**config.mk**
```make
export PLATFORM = asap7
export DESIGN_NAME = fp_normalize_round
export DESIGN_NICKNAME = d
export VERILOG_FILES = /design/src/rtl/fp_normalize_round.sv
export SDC_FILE = /design/constraint.sdc
export NUM_CORES = 1
export LEC_CHECK = 0
export ABC_AREA = 1
export BUFFER_PORTS_ARGS = -buffer_cell BUFx2_ASAP7_75t_R
export CAP_MARGIN = 20
export CORE_ASPECT_RATIO = 0.6
export CORE_MARGIN = 1.5
export CORE_UTILIZATION = 25
export CORNER = BC
export DETAILED_ROUTE_END_ITERATION = 12
export MAX_ROUTING_LAYER = M5
export PLACE_DENSITY = 0.4
export SLEW_MARGIN = 20
export SYNTH_ARGS = -nofsm -noshare
export SYNTH_HDL_FRONTEND = slang
export SYNTH_SLANG_ARGS = --single-unit
```
**constraint.sdc**
```tcl
# times in ps, capacitances in fF
create_clock -name clk -period 420 [get_ports clk]
set_input_delay 42 -clock clk [delete_from_list [all_inputs] [get_ports clk]]
set_output_delay 42 -clock clk [all_outputs]
set_load 10 [all_outputs]
```
**src/rtl/fp_normalize_round.sv**
```systemverilog
// Post-adder normalize/round/pack stage for single-precision add/sub.
// Stage 1 normalizes the raw sum, stage 2 rounds to nearest-even and packs the IEEE word.
module fp_normalize_round #(
  parameter int unsigned EXP_W  = 8,
  parameter int unsigned FRAC_W = 23,
  parameter int unsigned EW     = EXP_W + 2
) (
  input  logic                    clk,
  input  logic                    rst_n,
  input  logic                    in_valid,
  output logic                    in_ready,
  input  logic                    in_sign,
  input  logic [EW-1:0]           in_exp,
  input  logic [FRAC_W+4:0]       in_mant,
  input  logic                    in_zero,
  input  logic                    in_inf,
  input  logic                    in_nan,
  output logic                    out_valid,
  input  logic                    out_ready,
  output logic [EXP_W+FRAC_W:0]   out_result,
  output logic                    out_overflow,
  output logic                    out_underflow,
  output logic                    out_inexact
);

  localparam int unsigned MW    = FRAC_W + 5;
  localparam int unsigned NW    = FRAC_W + 4;
  localparam int unsigned SW    = FRAC_W + 1;
  localparam int unsigned RSW   = SW + 1;
  localparam int unsigned LZW   = $clog2(SW + 1);
  localparam int unsigned FWM1  = FRAC_W - 1;
  localparam int unsigned MAGW  = EXP_W + FRAC_W;
  localparam logic signed [EW-1:0] EXP_MAX  = EW'((1 << EXP_W) - 1);
  localparam logic signed [EW-1:0] EXP_ZERO = '0;

  logic                   s1_valid_q, s1_valid_d;
  logic                   s1_sign_q, s1_sign_d;
  logic signed [EW-1:0]   s1_exp_q, s1_exp_d;
  logic [NW-1:0]          s1_mant_q, s1_mant_d;
  logic                   s1_zero_q, s1_zero_d;
  logic                   s1_inf_q, s1_inf_d;
  logic                   s1_nan_q, s1_nan_d;

  logic                   out_valid_q, out_valid_d;
  logic [MAGW:0]          out_result_q, out_result_d;
  logic                   out_ovf_q, out_ovf_d;
  logic                   out_unf_q, out_unf_d;
  logic                   out_inx_q, out_inx_d;

  logic                   s1_adv;
  logic [LZW-1:0]         lzc;
  logic                   rnd_inc;
  logic [RSW-1:0]         rsum;
  logic signed [EW-1:0]   rexp;
  logic [FRAC_W-1:0]      rfrac;
  logic                   grs_nz;

  // Stage 2 drains whenever it is empty or being consumed; stage 1 then refills.
  assign s1_adv   = !out_valid_q || out_ready;
  assign in_ready = !s1_valid_q || s1_adv;

  // Leading-zero count over hidden+fraction; the last hit walking upward is the MSB.
  always_comb begin
    lzc = LZW'(SW);
    for (int i = 0; i < SW; i++) begin
      if (in_mant[i+3]) lzc = LZW'(SW - 1 - i);
    end
  end

  // Stage 1: normalize right on carry, otherwise left by the leading-zero count.
  always_comb begin
    s1_valid_d = s1_valid_q;
    s1_sign_d  = s1_sign_q;
    s1_exp_d   = s1_exp_q;
    s1_mant_d  = s1_mant_q;
    s1_zero_d  = s1_zero_q;
    s1_inf_d   = s1_inf_q;
    s1_nan_d   = s1_nan_q;
    if (in_ready) s1_valid_d = in_valid;
    if (in_ready && in_valid) begin
      s1_sign_d = in_sign;
      s1_nan_d  = in_nan;
      s1_inf_d  = in_inf;
      s1_zero_d = in_zero || (in_mant == '0);
      if (in_mant[MW-1]) begin
        s1_mant_d = {in_mant[MW-1:2], in_mant[1] | in_mant[0]};
        s1_exp_d  = in_exp + EW'(1);
      end else begin
        s1_mant_d = in_mant[NW-1:0] << lzc;
        s1_exp_d  = in_exp - EW'(lzc);
      end
    end
  end

  // Round to nearest-even; a rounding carry renormalizes by one place.
  always_comb begin
    grs_nz  = |s1_mant_q[2:0];
    rnd_inc = s1_mant_q[2] & (s1_mant_q[1] | s1_mant_q[0] | s1_mant_q[3]);
    rsum    = {1'b0, s1_mant_q[NW-1:3]} + RSW'(rnd_inc);
    rexp    = s1_exp_q + EW'(rsum[SW]);
    rfrac   = rsum[SW] ? rsum[SW-1:1] : rsum[SW-2:0];
  end

  // Stage 2: special-case priority, then overflow/underflow, then normal pack.
  always_comb begin
    out_valid_d  = out_valid_q;
    out_result_d = out_result_q;
    out_ovf_d    = out_ovf_q;
    out_unf_d    = out_unf_q;
    out_inx_d    = out_inx_q;
    if (s1_adv) begin
      out_valid_d = s1_valid_q;
      if (s1_valid_q) begin
        out_ovf_d = 1'b0;
        out_unf_d = 1'b0;
        out_inx_d = 1'b0;
        if (s1_nan_q) begin
          out_result_d = {1'b0, {EXP_W{1'b1}}, 1'b1, {FWM1{1'b0}}};
        end else if (s1_inf_q) begin
          out_result_d = {s1_sign_q, {EXP_W{1'b1}}, {FRAC_W{1'b0}}};
        end else if (s1_zero_q) begin
          out_result_d = {s1_sign_q, {MAGW{1'b0}}};
        end else if (rexp >= EXP_MAX) begin
          out_result_d = {s1_sign_q, {EXP_W{1'b1}}, {FRAC_W{1'b0}}};
          out_ovf_d    = 1'b1;
          out_inx_d    = 1'b1;
        end else if (rexp <= EXP_ZERO) begin
          out_result_d = {s1_sign_q, {MAGW{1'b0}}};
          out_unf_d    = 1'b1;
          out_inx_d    = 1'b1;
        end else begin
          out_result_d = {s1_sign_q, rexp[EXP_W-1:0], rfrac};
          out_inx_d    = grs_nz;
        end
      end
    end
  end

  always_ff @(posedge clk) begin
    if (!rst_n) begin
      s1_valid_q   <= 1'b0;
      s1_sign_q    <= 1'b0;
      s1_exp_q     <= '0;
      s1_mant_q    <= '0;
      s1_zero_q    <= 1'b0;
      s1_inf_q     <= 1'b0;
      s1_nan_q     <= 1'b0;
      out_valid_q  <= 1'b0;
      out_result_q <= '0;
      out_ovf_q    <= 1'b0;
      out_unf_q    <= 1'b0;
      out_inx_q    <= 1'b0;
    end else begin
      s1_valid_q   <= s1_valid_d;
      s1_sign_q    <= s1_sign_d;
      s1_exp_q     <= s1_exp_d;
      s1_mant_q    <= s1_mant_d;
      s1_zero_q    <= s1_zero_d;
      s1_inf_q     <= s1_inf_d;
      s1_nan_q     <= s1_nan_d;
      out_valid_q  <= out_valid_d;
      out_result_q <= out_result_d;
      out_ovf_q    <= out_ovf_d;
      out_unf_q    <= out_unf_d;
      out_inx_q    <= out_inx_d;
    end
  end

  assign out_valid     = out_valid_q;
  assign out_result    = out_result_q;
  assign out_overflow  = out_ovf_q;
  assign out_underflow = out_unf_q;
  assign out_inexact   = out_inx_q;

endmodule

```
**asap7_excerpts/config.mk**
```make
# Excerpt of asap7/config.mk
# A value set with ?= is a default, which the design's own settings replace.
export DONT_USE_CELLS          = *x1p*_ASAP7* *xp*_ASAP7*
export DONT_USE_CELLS          += SDF* ICG*
export IO_PLACER_H             ?= M4
export IO_PLACER_V             ?= M5
export PLACE_DENSITY ?= 0.60
export MIN_ROUTING_LAYER       ?= M2
export MIN_CLK_ROUTING_LAYER   ?= M4
export MAX_ROUTING_LAYER       ?= M7
```
**asap7_excerpts/tech.lef**
```lef
# Excerpt of asap7/lef/asap7_tech_1x_201209.lef
LAYER M1
  TYPE ROUTING ;
  DIRECTION VERTICAL ;
  PITCH 0.036 ;
  WIDTH 0.018 ;
END M1
LAYER M2
  TYPE ROUTING ;
  DIRECTION HORIZONTAL ;
  WIDTH 0.018 ;
  PITCH 0.045 0.036 ;
END M2
LAYER M3
  TYPE ROUTING ;
  DIRECTION VERTICAL ;
  PITCH 0.036 ;
  WIDTH 0.018 ;
END M3
LAYER M4
  TYPE ROUTING ;
  DIRECTION HORIZONTAL ;
  PITCH 0.048 ;
  WIDTH 0.024 ;
END M4
LAYER M5
  TYPE ROUTING ;
  DIRECTION VERTICAL ;
  PITCH 0.048 ;
  WIDTH 0.024 ;
END M5
LAYER M6
  TYPE ROUTING ;
  DIRECTION HORIZONTAL ;
  PITCH 0.064 ;
  WIDTH 0.032 ;
END M6
LAYER M7
  TYPE ROUTING ;
  DIRECTION VERTICAL ;
  PITCH 0.064 ;
  WIDTH 0.032 ;
  TYPE ROUTING ;
  DIRECTION VERTICAL ;
END M7
# Excerpt of asap7/lef/asap7sc7p5t_28_R_1x_220121a.lef
SITE asap7sc7p5t
  CLASS CORE ;
  SIZE 0.054 BY 0.270 ;
END asap7sc7p5t
```
**asap7_excerpts/setRC.tcl**
```tcl
# Excerpt of asap7/setRC.tcl
# kohm/um and fF/um, for estimates until the routed wires are extracted.
set_layer_rc -layer M2 -resistance 4.62311E-02 -capacitance 1.84542E-01
set_layer_rc -layer M3 -resistance 3.63251E-02 -capacitance 1.53955E-01
set_layer_rc -layer M4 -resistance 2.03083E-02 -capacitance 1.89434E-01
set_layer_rc -layer M5 -resistance 1.93005E-02 -capacitance 1.71593E-01
set_layer_rc -layer M6 -resistance 1.18619E-02 -capacitance 1.76146E-01
set_layer_rc -layer M7 -resistance 1.25311E-02 -capacitance 1.47030E-01
set_wire_rc -signal -resistance 3.23151E-02 -capacitance 1.73323E-01
set_wire_rc -clock -resistance 5.13971E-02 -capacitance 1.44549E-01
```
**asap7_excerpts/cells.lib**
```liberty
/* Parts of the Liberty data used for synthesis and timing (excerpt, values as in the source).
   Cells: for some kinds of gate, the type with the most total area after synthesis (run 1). Some
   cells of the worst setup path after layout (run 1) are included. Some of that path's arcs have
   their delay table, with only the index points near the path's slews and loads. The other tables
   are samples, cut to their first index points. Units and nominal conditions, the same in each
   file, are given once. Everything else is left out. */
/* asap7/lib/NLDM/asap7sc7p5t_AO_RVT_FF_nldm_211120.lib.gz */
library (asap7sc7p5t_AO_RVT_FF_nldm_211120) {
  delay_model : table_lookup;
  capacitive_load_unit (1,ff);
  leakage_power_unit : "1pW";
  time_unit : "1ps";
  voltage_unit : "1V";
  nom_temperature : 0;
  nom_voltage : 0.77;
  operating_conditions (PVT_0P77V_0C) {
    process : 1;
    temperature : 0;
    voltage : 0.77;
  }
  lu_table_template (delay_template_7x7_x1) {
    variable_1 : input_net_transition;
    variable_2 : total_output_net_capacitance;
  }
  cell (AOI21x1_ASAP7_75t_R) {
    area : 0.11664;
    leakage_power () {
      value : 80.7926;
    }
    pin (Y) {
      direction : output;
      function : "(!A1 * !B) + (!A2 * !B)";
      timing () {
        related_pin : "A2";
        timing_sense : negative_unate;
        timing_type : combinational;
        cell_rise (delay_template_7x7_x1) {
          index_1 ("10, 20, 40");
          index_2 ("0.36, 0.72, 1.44");
          values ( \
            "7.76555, 8.77546, 10.6628", \
            "9.39493, 10.5845, 12.7651", \
            "11.7534, 13.1869, 15.8286" \
          );
        }
      }
    }
    pin (A1) {
      direction : input;
      capacitance : 1.23979;
      rise_capacitance : 1.22328;
      fall_capacitance : 1.23979;
    }
    pin (A2) {
      direction : input;
      capacitance : 1.08977;
      rise_capacitance : 1.08884;
      fall_capacitance : 1.08977;
    }
    pin (B) {
      direction : input;
      capacitance : 1.24162;
      rise_capacitance : 1.24162;
      fall_capacitance : 1.23913;
    }
  }
}
/* asap7/lib/NLDM/asap7sc7p5t_INVBUF_RVT_FF_nldm_220122.lib.gz */
library (asap7sc7p5t_INVBUF_RVT_FF_nldm_211120) {
  lu_table_template (delay_template_7x7_x1) {
    variable_1 : input_net_transition;
    variable_2 : total_output_net_capacitance;
  }
  cell (INVx3_ASAP7_75t_R) {
    area : 0.0729;
    pin (Y) {
      direction : output;
      function : "!A";
      timing () {
        related_pin : "A";
        timing_sense : negative_unate;
        timing_type : combinational;
        cell_rise (delay_template_7x7_x1) {
          index_1 ("10, 20");
          index_2 ("11.52, 23.04, 46.08");
          values ( \
            "15.153, 25.1597, 45.4934", \
            "18.538, 28.7518, 48.9035" \
          );
        }
      }
    }
    pin (A) {
      direction : input;
      capacitance : 1.95945;
      rise_capacitance : 1.95867;
      fall_capacitance : 1.95945;
    }
  }
}
/* asap7/lib/NLDM/asap7sc7p5t_OA_RVT_FF_nldm_211120.lib.gz */
library (asap7sc7p5t_OA_RVT_FF_nldm_211120) {
  cell (OAI21x1_ASAP7_75t_R) {
    area : 0.11664;
    leakage_power () {
      value : 91.5746;
    }
    pin (Y) {
      direction : output;
      function : "(!A1 * !A2) + (!B)";
    }
    pin (A1) {
      direction : input;
      capacitance : 1.23921;
      rise_capacitance : 1.23921;
      fall_capacitance : 1.22492;
    }
    pin (A2) {
      direction : input;
      capacitance : 1.07892;
      rise_capacitance : 1.07761;
      fall_capacitance : 1.07892;
    }
    pin (B) {
      direction : input;
      capacitance : 1.37889;
      rise_capacitance : 1.37827;
      fall_capacitance : 1.37889;
    }
  }
}
/* asap7/lib/NLDM/asap7sc7p5t_SIMPLE_RVT_FF_nldm_211120.lib.gz */
library (asap7sc7p5t_SIMPLE_RVT_FF_nldm_250407) {
  lu_table_template (delay_template_7x7) {
    variable_1 : input_net_transition;
    variable_2 : total_output_net_capacitance;
  }
  cell (AND3x4_ASAP7_75t_R) {
    area : 0.20412;
    pin (Y) {
      direction : output;
      function : "(A * B * C)";
      timing () {
        related_pin : "A";
        timing_sense : positive_unate;
        timing_type : combinational;
        cell_rise (delay_template_7x7) {
          index_1 ("5, 10, 20, 40");
          index_2 ("2.88, 5.76");
          values ( \
            "18.9065, 21.8589", \
            "20.2761, 23.2272", \
            "23.0439, 25.983", \
            "27.0469, 30.0486" \
          );
        }
      }
    }
    pin (A) {
      direction : input;
      capacitance : 1.08526;
      rise_capacitance : 1.08323;
      fall_capacitance : 1.08526;
    }
    pin (B) {
      direction : input;
      capacitance : 1.04071;
      rise_capacitance : 1.04071;
      fall_capacitance : 1.00843;
    }
    pin (C) {
      direction : input;
      capacitance : 1.07619;
      rise_capacitance : 1.07619;
      fall_capacitance : 1.0428;
    }
  }
  cell (NAND2x1_ASAP7_75t_R) {
    area : 0.08748;
    cell_leakage_power : 73.0228;
    leakage_power () {
      value : 73.0228;
    }
    pin (Y) {
      direction : output;
      function : "(!A) + (!B)";
    }
    pin (A) {
      direction : input;
      capacitance : 1.07898;
      rise_capacitance : 1.07898;
      fall_capacitance : 1.04531;
    }
    pin (B) {
      direction : input;
      capacitance : 1.08055;
      rise_capacitance : 1.07894;
      fall_capacitance : 1.08055;
    }
  }
  cell (NOR2x2_ASAP7_75t_R) {
    area : 0.1458;
    pin (Y) {
      direction : output;
      function : "(!A * !B)";
      timing () {
        related_pin : "A";
        timing_sense : negative_unate;
        timing_type : combinational;
        cell_rise (delay_template_7x7) {
          index_1 ("20, 40");
          index_2 ("2.88, 5.76, 11.52");
          values ( \
            "11.9701, 16.1739, 23.7155", \
            "14.6001, 19.6314, 28.2149" \
          );
        }
      }
    }
    pin (A) {
      direction : input;
      capacitance : 2.10831;
      rise_capacitance : 2.03878;
      fall_capacitance : 2.10831;
    }
    pin (B) {
      direction : input;
      capacitance : 2.22658;
      rise_capacitance : 2.22658;
      fall_capacitance : 2.22236;
    }
  }
  cell (XOR2x2_ASAP7_75t_R) {
    area : 0.16038;
    pin (Y) {
      direction : output;
      function : "(A * !B) + (!A * B)";
      timing () {
        related_pin : "A";
        timing_sense : non_unate;
        timing_type : combinational;
        cell_rise (delay_template_7x7) {
          index_1 ("5, 10");
          index_2 ("2.88, 5.76, 11.52");
          values ( \
            "26.0977, 30.5693, 38.6187", \
            "27.5928, 32.0635, 40.1134" \
          );
        }
      }
    }
    pin (A) {
      direction : input;
      capacitance : 0.995826;
      rise_capacitance : 0.918719;
      fall_capacitance : 0.995826;
    }
    pin (B) {
      direction : input;
      capacitance : 1.08174;
      rise_capacitance : 1.08174;
      fall_capacitance : 1.0752;
    }
  }
}
/* asap7/lib/NLDM/asap7sc7p5t_SEQ_RVT_FF_nldm_220123.lib */
library (asap7sc7p5t_SEQ_RVT_FF_nldm_220123) {
  lu_table_template (delay_template_7x7) {
    variable_1 : input_net_transition;
    variable_2 : total_output_net_capacitance;
  }
  power_lut_template (passive_power_template_7x1) {
    variable_1 : input_transition_time;
  }
  cell (DFFHQNx1_ASAP7_75t_R) {
    area : 0.2916;
    leakage_power () {
      value : 150.698;
    }
    pin (QN) {
      direction : output;
      function : "IQN";
      timing () {
        related_pin : "CLK";
        timing_sense : non_unate;
        timing_type : rising_edge;
        cell_fall (delay_template_7x7) {
          index_1 ("10, 20, 40");
          index_2 ("2.88, 5.76, 11.52, 23.04");
          values ( \
            "43.095, 51.954, 66.7169, 93.9906", \
            "45.8049, 54.6668, 69.46, 96.7046", \
            "49.7248, 58.5865, 73.3693, 100.627" \
          );
        }
      }
    }
    pin (CLK) {
      direction : input;
      capacitance : 0.52201;
      rise_capacitance : 0.517449;
      fall_capacitance : 0.52201;
      internal_power () {
        when : "(!D * !QN)";
        fall_power (passive_power_template_7x1) {
          index_1 ("5, 10, 20");
          values ( \
            "0.729938, 0.724046, 0.718802" \
          );
        }
      }
    }
    pin (D) {
      direction : input;
      capacitance : 0.62135;
      rise_capacitance : 0.62135;
      fall_capacitance : 0.619256;
    }
    ff (IQN,IQNN) {
      clocked_on : "CLK";
      next_state : "!D";
    }
  }
}
```
**Yosys cells after proc, flatten, opt, wreduce, memory -nomap -nowiden**

Index checks and enable logic that the tools add are counted.

- Input bits: 46
- Logic and storage cells: 78
- Register bits after elaboration: 78
- ROM bits: 0
- Memory bits (writable): 0
- Memories: 0
- Latch bits: 0

- $mul: 0
- Divide/modulo/power cells: 0
- Shifts and indexed selects: 1
- Reductions and logical operators: 9
- Eq/ne operators: 0
- Add/subtract/negate cells: 4
- Multiplexer cells: 46
- Magnitude comparators: 2
- Bitwise logic cells: 4

Operator list:

| cell | number |
|---|---|
| 31-bit 2-to-1 mux | 4 |
| 5-bit 2-to-1 mux | 23 |
| 32-bit 2-to-1 mux | 1 |
| 28-bit logical NOT | 1 |
| 27-bit 2-to-1 mux | 1 |
| 27-bit by 5-bit << shifter with 27-bit output | 1 |
| 24-bit by 1-bit adder with 25-bit output | 1 |
| 23-bit 2-to-1 mux | 1 |
| 1-bit 2-to-1 mux | 14 |
| 10-bit by 1-bit adder with 10-bit output | 1 |
| 10-bit by 1-bit adder with 10-bit output (second input constant) | 1 |
| 10-bit by 9-bit greater-or-equal comparator with 1-bit output (second input constant) | 1 |
| 10-bit by 1-bit <= comparator with 1-bit output (second input constant) | 1 |
| 10-bit 2-to-1 mux | 1 |
| 10-bit by 5-bit subtractor with 10-bit output | 1 |
| 4-bit 2-to-1 mux | 1 |
| 1-bit logical OR | 3 |
| 1-bit OR | 3 |
| 3-bit OR reduction | 1 |
| 1-bit logical NOT | 2 |
| 2-bit AND reduction | 1 |
| 1-bit bitwise AND | 1 |
| 1-bit logical AND | 1 |

**Longest topological paths before layout**

Gate-level depths: netlist (run 1).

- Depth after elaboration: 26
- Mapped depth: 21
- Depth with buffers taken out: 21

**Worst setup path after synthesis (run 1)**

No wires, ideal clock.

- Path type: input to register
- Start: input in_mant[6]
- End: register s1_exp_q[6]
- Arrival: 362.4 ps
- Path slack: 42.4 ps
- Stages on the path: 20
- Data required time: 404.9 ps
- Path buffers: 2
- Cells stage by stage: BUFx2 -> INVx1 -> AOI21x1 -> OAI21x1 -> AOI21x1 -> OAI21x1 -> AOI21x1 -> OAI21x1 -> AOI21x1 -> OAI21x1 -> AOI21x1 -> BUFx2 -> AOI21x1 -> FAx1 -> FAx1 -> INVx1 -> FAx1 -> AO21x1 -> XNOR2x2 -> AOI21x1

- Longest elaborated chain between the ends: 23

Ends and longest elaborated chain:

| what | RTL line | text |
|---|---|---|
| start: declaration | 14 | `input logic [FRAC_W+4:0] in_mant,` |
| 5-bit 2-to-1 mux (21 in series) | 66 | `if (in_mant[i+3]) lzc = LZW'(SW - 1 - i);` |
| 10-bit by 5-bit subtractor with 10-bit output | 90 | `s1_exp_d = in_exp - EW'(lzc);` |
| 10-bit 2-to-1 mux | 85 | `if (in_mant[MW-1]) begin` |
| end signal: assignment | 156 | `s1_exp_q <= s1_exp_d;` |
| end: declaration | 38 | `logic signed [EW-1:0] s1_exp_q, s1_exp_d;` |

Every way passes these cells.
A chain may end at the register's enable or synchronous reset.

**Worst setup path in the final report (run 1)**

- Start: register s1_mant_q[2]
- End: register out_result_q[10], in the netlist out_result[10]

- Longest elaborated chain between the ends: 9
- Elaborated cells between the ends (all ways): 11

Ends and longest elaborated chain:

| what | RTL line | text |
|---|---|---|
| start: declaration | 39 | `logic [NW-1:0] s1_mant_q, s1_mant_d;` |
| start signal: assignment | 157 | `s1_mant_q <= s1_mant_d;` |
| 1-bit bitwise AND * | 98 | `rnd_inc = s1_mant_q[2] & (s1_mant_q[1] \| s1_mant_q[0] \| s1_mant_q[3]);` |
| 24-bit by 1-bit adder with 25-bit output * | 99 | `rsum = {1'b0, s1_mant_q[NW-1:3]} + RSW'(rnd_inc);` |
| 10-bit by 1-bit adder with 10-bit output | 100 | `rexp = s1_exp_q + EW'(rsum[SW]);` |
| 10-bit by 1-bit <= comparator with 1-bit output | 127 | `end else if (rexp <= EXP_ZERO) begin` |
| 31-bit 2-to-1 mux | 127 |  |
| 31-bit 2-to-1 mux * | 123 | `end else if (rexp >= EXP_MAX) begin` |
| 31-bit 2-to-1 mux * | 121 | `end else if (s1_zero_q) begin` |
| 31-bit 2-to-1 mux * | 119 | `end else if (s1_inf_q) begin` |
| 32-bit 2-to-1 mux * | 117 | `if (s1_nan_q) begin` |
| end signal: assignment | 162 | `out_result_q <= out_result_d;` |
| end: declaration | 45 | `logic [MAGW:0] out_result_q, out_result_d;` |

Mark *: on every way between the ends. The rest lies on a longest branch, timed or not.

**Use of the excerpt's cells after synthesis (run 1)**

Cells by type:

| cell type | number | area (µm²) |
|---|---|---|
| DFFHQNx1 | 78 | 22.745 |
| AOI21x1 | 99 | 11.547 |
| OAI21x1 | 88 | 10.264 |
| NAND2x1 | 93 | 8.136 |
| XOR2x2 | 24 | 3.849 |
| NOR2x2 | 4 | 0.583 |
| AND3x4 | 2 | 0.408 |
| INVx3 | 1 | 0.073 |
| types not in the excerpt (29) | 548 | 46.510 |
| all cells | 937 | 104.116 |

**Slew, load and delay along the final worst setup path (run 1)**

With extracted wires. A load is pins plus wire; the timer also models wire resistance, so a delay can differ from the table's value at that load.

- Path type: register to register
- Clock arrival at the launching flip-flop: 41.5 ps

Arcs:

| cell type | pins | transitions | input wire delay (ps) | slew at the input (ps) | fanout | output load (fF) | arc delay (ps) |
|---|---|---|---|---|---|---|---|
| DFFHQNx1 | CLK->QN | rise->fall | 0.0 | 12.3 | 4 | 5.81 | 52.5 |
| NOR2x2 | A->Y | fall->rise | 0.5 | 39.5 | 4 | 5.69 | 19.1 |
| NAND3x2 | A->Y | rise->fall | 0.7 | 26.4 | 3 | 3.94 | 12.5 |
| NOR2x2 | B->Y | fall->rise | 0.2 | 18.1 | 3 | 2.80 | 11.2 |
| AND3x1 | A->Y | rise->rise | 0.5 | 16.1 | 2 | 1.35 | 21.1 |
| AND3x2 | A->Y | rise->rise | 0.1 | 13.0 | 3 | 2.92 | 24.8 |
| AND3x4 | A->Y | rise->rise | 0.3 | 15.0 | 5 | 5.40 | 24.0 |
| NAND2x2 | B->Y | rise->fall | 0.6 | 15.0 | 3 | 4.70 | 11.1 |
| NOR2x2 | B->Y | fall->rise | 0.6 | 16.0 | 4 | 5.44 | 14.1 |
| AND3x4 | A->Y | rise->rise | 1.7 | 22.4 | 2 | 3.21 | 23.8 |
| NAND2x2 | B->Y | rise->fall | 0.2 | 11.0 | 2 | 3.30 | 8.7 |
| NOR2x2 | B->Y | fall->rise | 0.2 | 13.2 | 3 | 3.28 | 10.9 |
| AND2x4 | A->Y | rise->rise | 0.2 | 16.7 | 3 | 4.09 | 17.2 |
| NAND2x1 | B->Y | rise->fall | 0.4 | 10.5 | 1 | 1.06 | 7.1 |
| XOR2x2 | A->Y | fall->rise | 0.1 | 9.7 | 3 | 3.40 | 28.2 |
| INVx1 | A->Y | rise->fall | 0.2 | 15.1 | 3 | 3.47 | 14.1 |
| NAND2x1 | A->Y | fall->rise | 0.2 | 20.6 | 2 | 2.90 | 18.9 |
| NAND2x2 | A->Y | rise->fall | 0.2 | 24.3 | 2 | 3.21 | 10.2 |
| INVx3 | A->Y | fall->rise | 0.3 | 15.5 | 12 | 26.74 | 26.8 |
| NAND2x2 | B->Y | rise->fall | 8.2 | 65.1 | 1 | 1.21 | 9.5 |
| AOI21x1 | A2->Y | fall->rise | 0.1 | 14.5 | 1 | 0.68 | 9.5 |

- Arrival: 432.6 ps
- Data required time: 449.0 ps
- Path slack: 16.4 ps

==> results of run 1 <==
-- cells by family (layout without fill, tap and decap cells) --
family	after synthesis	in the layout	share of synthesized area, %
AOI/OAI and AO/OA	346	346	36.0
adders and majority gates	3	3	0.588
and+or+nand+nor	290	290	27.5
xor gates and xnor gates	28	28	4.33
DFF	78	78	21.8
buffers and inverters	192	257	9.77
-- path summary, 6_finish.rpt --
kind                      start              to  slack [ps]  cells after the start
setup / recovery   s1_mant_q[2]  out_result[10]          16                     20
hold / removal          in_sign       s1_sign_q          14                      2
setup reg to reg   s1_mant_q[2]  out_result[10]          16                     20
hold reg to reg   s1_mant_q[26]   s1_mant_q[26]          41                      1
-- per-stage QoR --
step	setup WS, ps	util, %	power (mW)
after floorplan	42.4	-	0.635
after global placement	21.5	27.2	0.694
after detailed placement	16.7	27.2	0.693
after CTS	17.0	27.9	0.968
after global routing	0.127	27.9	0.993
final	16.4	27.9	0.960
-- cells in the final DEF (no fill, tap or decap), drive strengths merged, types with 3 or more instances in the layout --
| cell type | n |
|---|---|
| AND3 | 32 |
| AND2 | 38 |
| INV | 144 |
| XOR2 | 25 |
| AND4 | 3 |
| BUF | 113 |
| OR2 | 4 |
| OAI21 | 88 |
| OA21 | 45 |
| XNOR2 | 3 |
| NOR3 | 3 |
| AOI21 | 99 |
| NAND3 | 19 |
| FA | 3 |
| AOI211 | 4 |
| NOR2 | 79 |
| DFFHQN | 78 |
| AO21 | 93 |
| NAND2 | 107 |
| OR4 | 4 |
| OA211 | 10 |
-- power by group --
part	internal, mW	switching [mW]	leakage (nW)
clock network	0.168	0.111	2.51
registers	0.307	0.0161	12.6
logic	0.129	0.229	52.7
-- layer usage --
layer	vias up	share of wire (%)	routed length (um)
M1	3175	-	-
M2	4334	48	1350
M3	260	44	1220
M4	80	4.6	129
M5	0	3.4	94
M6	0	0	0
M7	-	0	0
-- area by class of cell --
cell class | count | area share [%]
Clock inverter | 3 | 0.216
Sequential cell | 78 | 19.8
Timing Repair Buffer | 100 | 6.67
Inverter | 141 | 5.43
Multi-Input combinational cell | 667 | 62.0
Clock buffer | 13 | 2.22
Tap cell | 146 | 3.71
-- worst register-to-register path: cells and delay by family (launching register included) --
family	cells	stage delay, ps
xor+xnor	1	28
buf+inv	2	41
flops	1	52
simple gates	16	259
compound gates	1	10
==> metrics.md, run 1 <==
| Metric | Value |
|---|---|
| Syn_nets | `986` |
| Post-DR vias/cell | `6.84` |
| Post-layout instance area | `115 um^2` |
| Largest net degree at the start of global routing | `39` |
| Top-count cell post-synth | `INVx1` |
| Post-synth top cells | `138 x INVx1, 99 x AOI21x1, 93 x AO21x1, 93 x NAND2x1, 88 x OAI21x1` |
| CP required | `449 ps` |
| Setup violators final | `0` |
| Worst Hold Class | `in2reg` |
| P&R area growth vs syn | `10.4%` |
| Die height | `18.8 um` |
| Skew final | `3.68 ps` |
| Post-Place Cell Area | `112 um^2` |
| Final std cells w/o fill | `1148` |
| Hold Buf Count CTS | `0` |
| WP buf/inv | `2` |
| Synth Register Bits | `78` |
| First-pass GRT wire length | `4210 um` |
| Port Buf Inserts | `82` |
| Total gr overflow | `0` |
| CTS Root Buffer Type | `BUFx8` |
| LEAKAGE | `67.8 nW` |
| CTS Buf Count | `9` |
| Site Rows | `58` |
| RSZ-0062 raised after global routing | `false` |
| Num Clock Sinks | `78` |
| Minimum clock period | `404 ps` |
| Cells along the critical path | `NOR2x2 -> NAND3x2 -> NOR2x2 -> AND3x1 -> AND3x2 -> AND3x4 -> NAND2x2 -> NOR2x2 -> AND3x4 -> NAND2x2 -> NOR2x2 -> AND2x4 -> NAND2x1 -> XOR2x2 -> INVx1 -> NAND2x1 -> NAND2x2 -> INVx3 -> NAND2x2 -> AOI21x1` |
| Startpoint Class | `register` |
| Global route hottest layer | `M2` |
| Via count | `7849` |
| GR Layer Usage M3 | `11.3%` |
| H-tree depth | `3` |
| GP Congestion | `0.631` |
| Share of post-route cells with drive strength above 1 | `26.5%` |
| Flip-flop count of the largest register after layout | `32` |
| Antenna-violating nets left | `0` |
| Register area share after synthesis | `21.8%` |
| Pwr Density | `8360 nW/um^2` |
| Fillers | `2066` |
| TritonRoute pass-1 iters | `4` |
| Synth top area share | `21.8%` |
| Worst hold slack | `14.5 ps` |
| Outcome | `finished, final reports clean` |
| Wire per inst | `2.43 um` |
| CP Capture Type | `register` |
| Clock transition at the registers of the reported paths | `13 ps` |
| M4 Use GR | `1.72%` |
| Largest delay share family, worst path | `simple AND/OR/NAND/NOR gates` |
| Crit-path max cell delay | `52 ps` |
| Placed Cells incl. Taps | `1132` |
| DRT iter0 DRCs | `153` |
| Max Cap Violations | `0` |
| Total track usage | `8.01%` |
| Cell taking the most area after synthesis | `DFFHQNx1` |
| CP Class | `reg2reg` |
| Slowest cell on crit path | `DFFHQNx1` |
| IO Pins | `83` |
| Area of the multi-input gates | `71.2 um^2` |
| Antenna diode count | `0` |
| Crit path max fanout | `12` |
| M2 Resource Use GR | `15.8%` |
| Core area | `412 um^2` |
| Max IR drop VDD | `2.79 mV` |
| DIE AREA | `552 um^2` |
| Mapped Area | `104 um^2` |
| Worst Max-Slew Pin Slew | `127 ps` |
| Clock Path Buffers | `2` |
| Achievable Freq | `2480 MHz` |
| Worst path arrival time | `433 ps` |
| Postcts setup bufs | `0` |
| Synthesized instance count | `937` |
| DRC violations left | `0` |
| Main area contributors after synthesis | `DFFHQNx1 22%, AOI21x1 11%, OAI21x1 9.9%` |
| Sum Neg Setup Slack | `0 ps` |
| Ys Warns | `1` |
| Later-pin clock latency in the skew report | `44 ps` |
| Netlist cell types | `37` |
| Final slew viol count | `0` |
| Die Wd | `29.3 um` |
| Period utilization | `96.1%` |
| FF/Latch Area | `22.7 um^2` |
| Nets | `1046` |
| Number of global-route vias before repair | `7280` |
| Top FF cell, synth | `DFFHQNx1` |
| Post-cts resize count | `0` |
| Syn Area/Cell | `0.111 um^2` |
| Final hold vios | `0` |
| Slew Limit Headroom | `60.4%` |
| Async SR Flop Fraction | `0%` |
| Total Wirelength | `2800 um` |
| Starting Density | `25.3%` |
| Detailed placement HPWL | `2300 um` |
| CTS tree | `built` |
Note: power is estimated with default switching activity, not from simulation.
==> inputs of run 2 (changes only) <==
- ABC_AREA: 1 -> default
==> run 2 against run 1 <==
  * Setup slack gained 25 ps
  * Largest cell class unchanged
  * Via count up 3.6%
  * Register-to-register slack improved by 25 ps
  * Sequential share of layout area increased by 2.3 points
  * Global-route usage rose by 1.0 points
==> metrics.md, run 2 <==
| Metric | Value |
|---|---|
| Outcome | `finished, final reports clean` |
| Starting Density | `25.6% (+0.36 points)` |
| Worst reg2reg path depth | `11 (-45%)` |
| Port Buf Inserts | `82 (unchanged)` |
| Top FF cell, synth | `DFFHQNx1` |
| CTS tree | `built` |
| Site Rows | `54 (-6.9%)` |
| Clock Path Buffers | `2 (unchanged)` |
| Total track usage | `9.01% (+1.0 points)` |
| Total Wirelength | `2930 um (+4.8%)` |
| Top-count cell post-synth | `OA211x2` |
| Async SR Flop Fraction | `0% (unchanged)` |
| Setup violators final | `0 (unchanged)` |
| First-pass GRT wire length | `4300 um (+2.2%)` |
| Final std cells w/o fill | `985 (-14%)` |
| GP Congestion | `0.675 (+7.0%)` |
| Pwr Density | `8740 nW/um^2 (+4.6%)` |
| Worst Hold Class | `in2reg` |
| Post-synth top cells | `85 x OA211x2, 81 x INVx1, 80 x AO21x1` |
| Wire per inst | `2.97 um (+22%)` |
| Post-cts resize count | `0 (unchanged)` |
| Cells along the critical path | `OR5x1 -> OR5x1 -> OR2x2 -> OR3x1 -> OR3x1 -> AO32x1 -> NAND2x1 -> AND2x4 -> AND4x1 -> AND4x1 -> AO32x2` |
| Commonest non-fill, non-tap cell in the layout | `OA211x2` |
| Worst hold slack | `20.4 ps (+5.98 ps)` |
| Syn Area/Cell | `0.115 um^2 (+3.3%)` |
| Flip-flop count of the largest register after layout | `32 (unchanged)` |
| Synthesized instance count | `809 (-14%)` |
| Total gr overflow | `0 (unchanged)` |
| Synth top area share | `24.5% (+2.6 points)` |
| Slew Limit Headroom | `53.4% (-7.0 points)` |
| Commonest cells after routing, fill and taps aside | `85 x OA211x2, 83 x BUFx2, 81 x INVx1, 80 x AO21x1, 78 x DFFHQNx1` |
| Placed Cells incl. Taps | `969 (-14%)` |
| Pre-CTS setup slack | `23.8 ps (+7.06 ps)` |
| Hold Crit Depth | `2 (unchanged)` |
| Antenna diode count | `0 (unchanged)` |
| Syn_nets | `858 (-13%)` |
| Register area share after synthesis | `24.5% (+2.6 points)` |
| Main area contributors after synthesis | `DFFHQNx1 24%, OA211x2 11%, AO21x1 7.5%` |
| Largest net degree at the start of global routing | `46 (+18%)` |
| IO Pins | `83 (unchanged)` |
| CP required | `454 ps (+5 ps)` |
| Postcts setup bufs | `0 (unchanged)` |
| TritonRoute pass-1 iters | `4 (unchanged)` |
| Synth Register Bits | `78 (unchanged)` |
| M2 wire length | `1350 um (-0.30%)` |
| P&R area growth vs syn | `11.0%` |
| Startpoint Class | `register` |
| Ys Warns | `1 (unchanged)` |
| Number of global-route vias before repair | `7102 (-2.4%)` |
| H-tree depth | `3 (unchanged)` |
| Worst path arrival time | `412 ps (-21 ps)` |
| Slowest cell on crit path | `DFFHQNx1` |
| Nets | `921 (-12%)` |
| Die Wd | `27.9 um (-5.0%)` |
| Core area | `362 um^2 (-12%)` |
| M3 Wirelength | `1220 um (-0.16%)` |
| Post-DR vias/cell | `8.25 (+21%)` |
| Achievable Freq | `2640 MHz (+6.7%)` |
| Final slew viol count | `0 (unchanged)` |
| Skew final | `2.23 ps (-1.46 ps)` |
| Clock transition at the registers of the reported paths | `12 ps (about the same)` |
| Worst Max-Slew Pin Slew | `149 ps (+22.6 ps)` |
| Later-pin clock latency in the skew report | `42 ps (-2 ps)` |
| Share of post-route cells with drive strength above 1 | `42.6% (+16 points)` |
| Setup ws final | `41.9 ps (+25.5 ps)` |
| DRT iter0 DRCs | `227 (+48%)` |
| DIE AREA | `500 um^2 (-9.4%)` |
| LEAKAGE | `65.6 nW (-3.2%)` |
| Netlist cell types | `36 (-2.7%)` |
| Antenna-violating nets left | `0 (unchanged)` |
| DRC violations left | `0 (unchanged)` |
| Via count | `8130 (+3.6%)` |
| Period utilization | `90.0% (-6.1 points)` |
| CP Capture Type | `register` |
| Die height | `17.9 um (-4.7%)` |
| CTS Buf Count | `9 (unchanged)` |
| CTS Root Buffer Type | `BUFx8` |
| CP Class | `reg2reg` |
| Crit-path max cell delay | `49 ps (-3 ps)` |
| M4 WL | `281 um (+120%)` |
| Num Clock Sinks | `78 (unchanged)` |
| Mapped Area | `92.9 um^2 (-11%)` |
| Max Cap Violations | `0 (unchanged)` |
| Hold Buf Count CTS | `0 (unchanged)` |
| RSZ-0062 raised after global routing | `false` |
| Sum Neg Setup Slack | `0 ps (unchanged)` |
| Crit path max fanout | `8 (-4)` |
| Detailed placement HPWL | `2250 um (-2.3%)` |
| Max IR drop VDD | `2.37 mV (-15%)` |
| Final hold vios | `0 (unchanged)` |
| Minimum clock period | `378 ps (-25.5 ps)` |
| Cell taking the most area after synthesis | `DFFHQNx1` |
| Fin util | `28.5% (+0.57 points)` |
## run 2: cell count changes after synthesis, moves of 47 or more
cell,change
OR3x1,+47
AOI21x1,-91
OAI21x1,-82
OA211x2,+75
INVx1,-57
NAND2x1,-49
NOR2x1,-49
## run 2: power by group
part           switching, mW  leakage, nW  internal [mW]
logic                  0.151         50.4          0.141
registers             0.0217         12.6          0.304
clock network          0.104         2.59          0.180
total                  0.276         65.6          0.625
## run 2: path summary, 6_finish.rpt
kind	start	endpoint	slack (ps)
min	in_inf	s1_inf_q	20
min reg2reg	out_inexact	out_inexact	44
max	s1_mant_q[4]	out_result[18]	42
max reg2reg	s1_mant_q[4]	out_result[18]	42
## run 2: cell type report
class	count	area [um^2]
fillers	1747	259
multi-input cells	591	62.3
flip-flops and latches	78	22.7
repair buffers	111	8.51
inverters	81	3.54
well taps	108	3.15
clock buffers	16	2.90
## run 2: critical path, delay by kind of cell (launching register included)
family / cells / cell delay, ps
flops: 1 / 49
simple gates: 9 / 263
compound gates: 2 / 53
## run 2: logic make-up (layout without fill, tap and decap cells)
family / after synthesis / after routing / synth area share (%)
fa+ha+maj: 3 / 3 / 0.659
flops: 78 / 78 / 24.5
buf+inv: 140 / 208 / 8.52
simple gates: 267 / 267 / 26.3
compound gates: 300 / 300 / 36.4
xor+xnor: 21 / 21 / 3.63
## run 2: layer usage
metal	vias up	share of wire [%]	track usage, %
M1	3086	-	-
M2	4485	46	18.5
M3	480	42	11.7
M4	79	9.6	2.44
M5	0	2.8	1.31
M6	0	0	-
M7	-	0	-
## run 2: through the flow
stage	cell area (um^2)	power, mW
global placement	100	0.627
detailed placement	100	0.625
CTS	103	0.906
global route	103	0.929
floorplan	92.9	0.567
finish	103	0.901
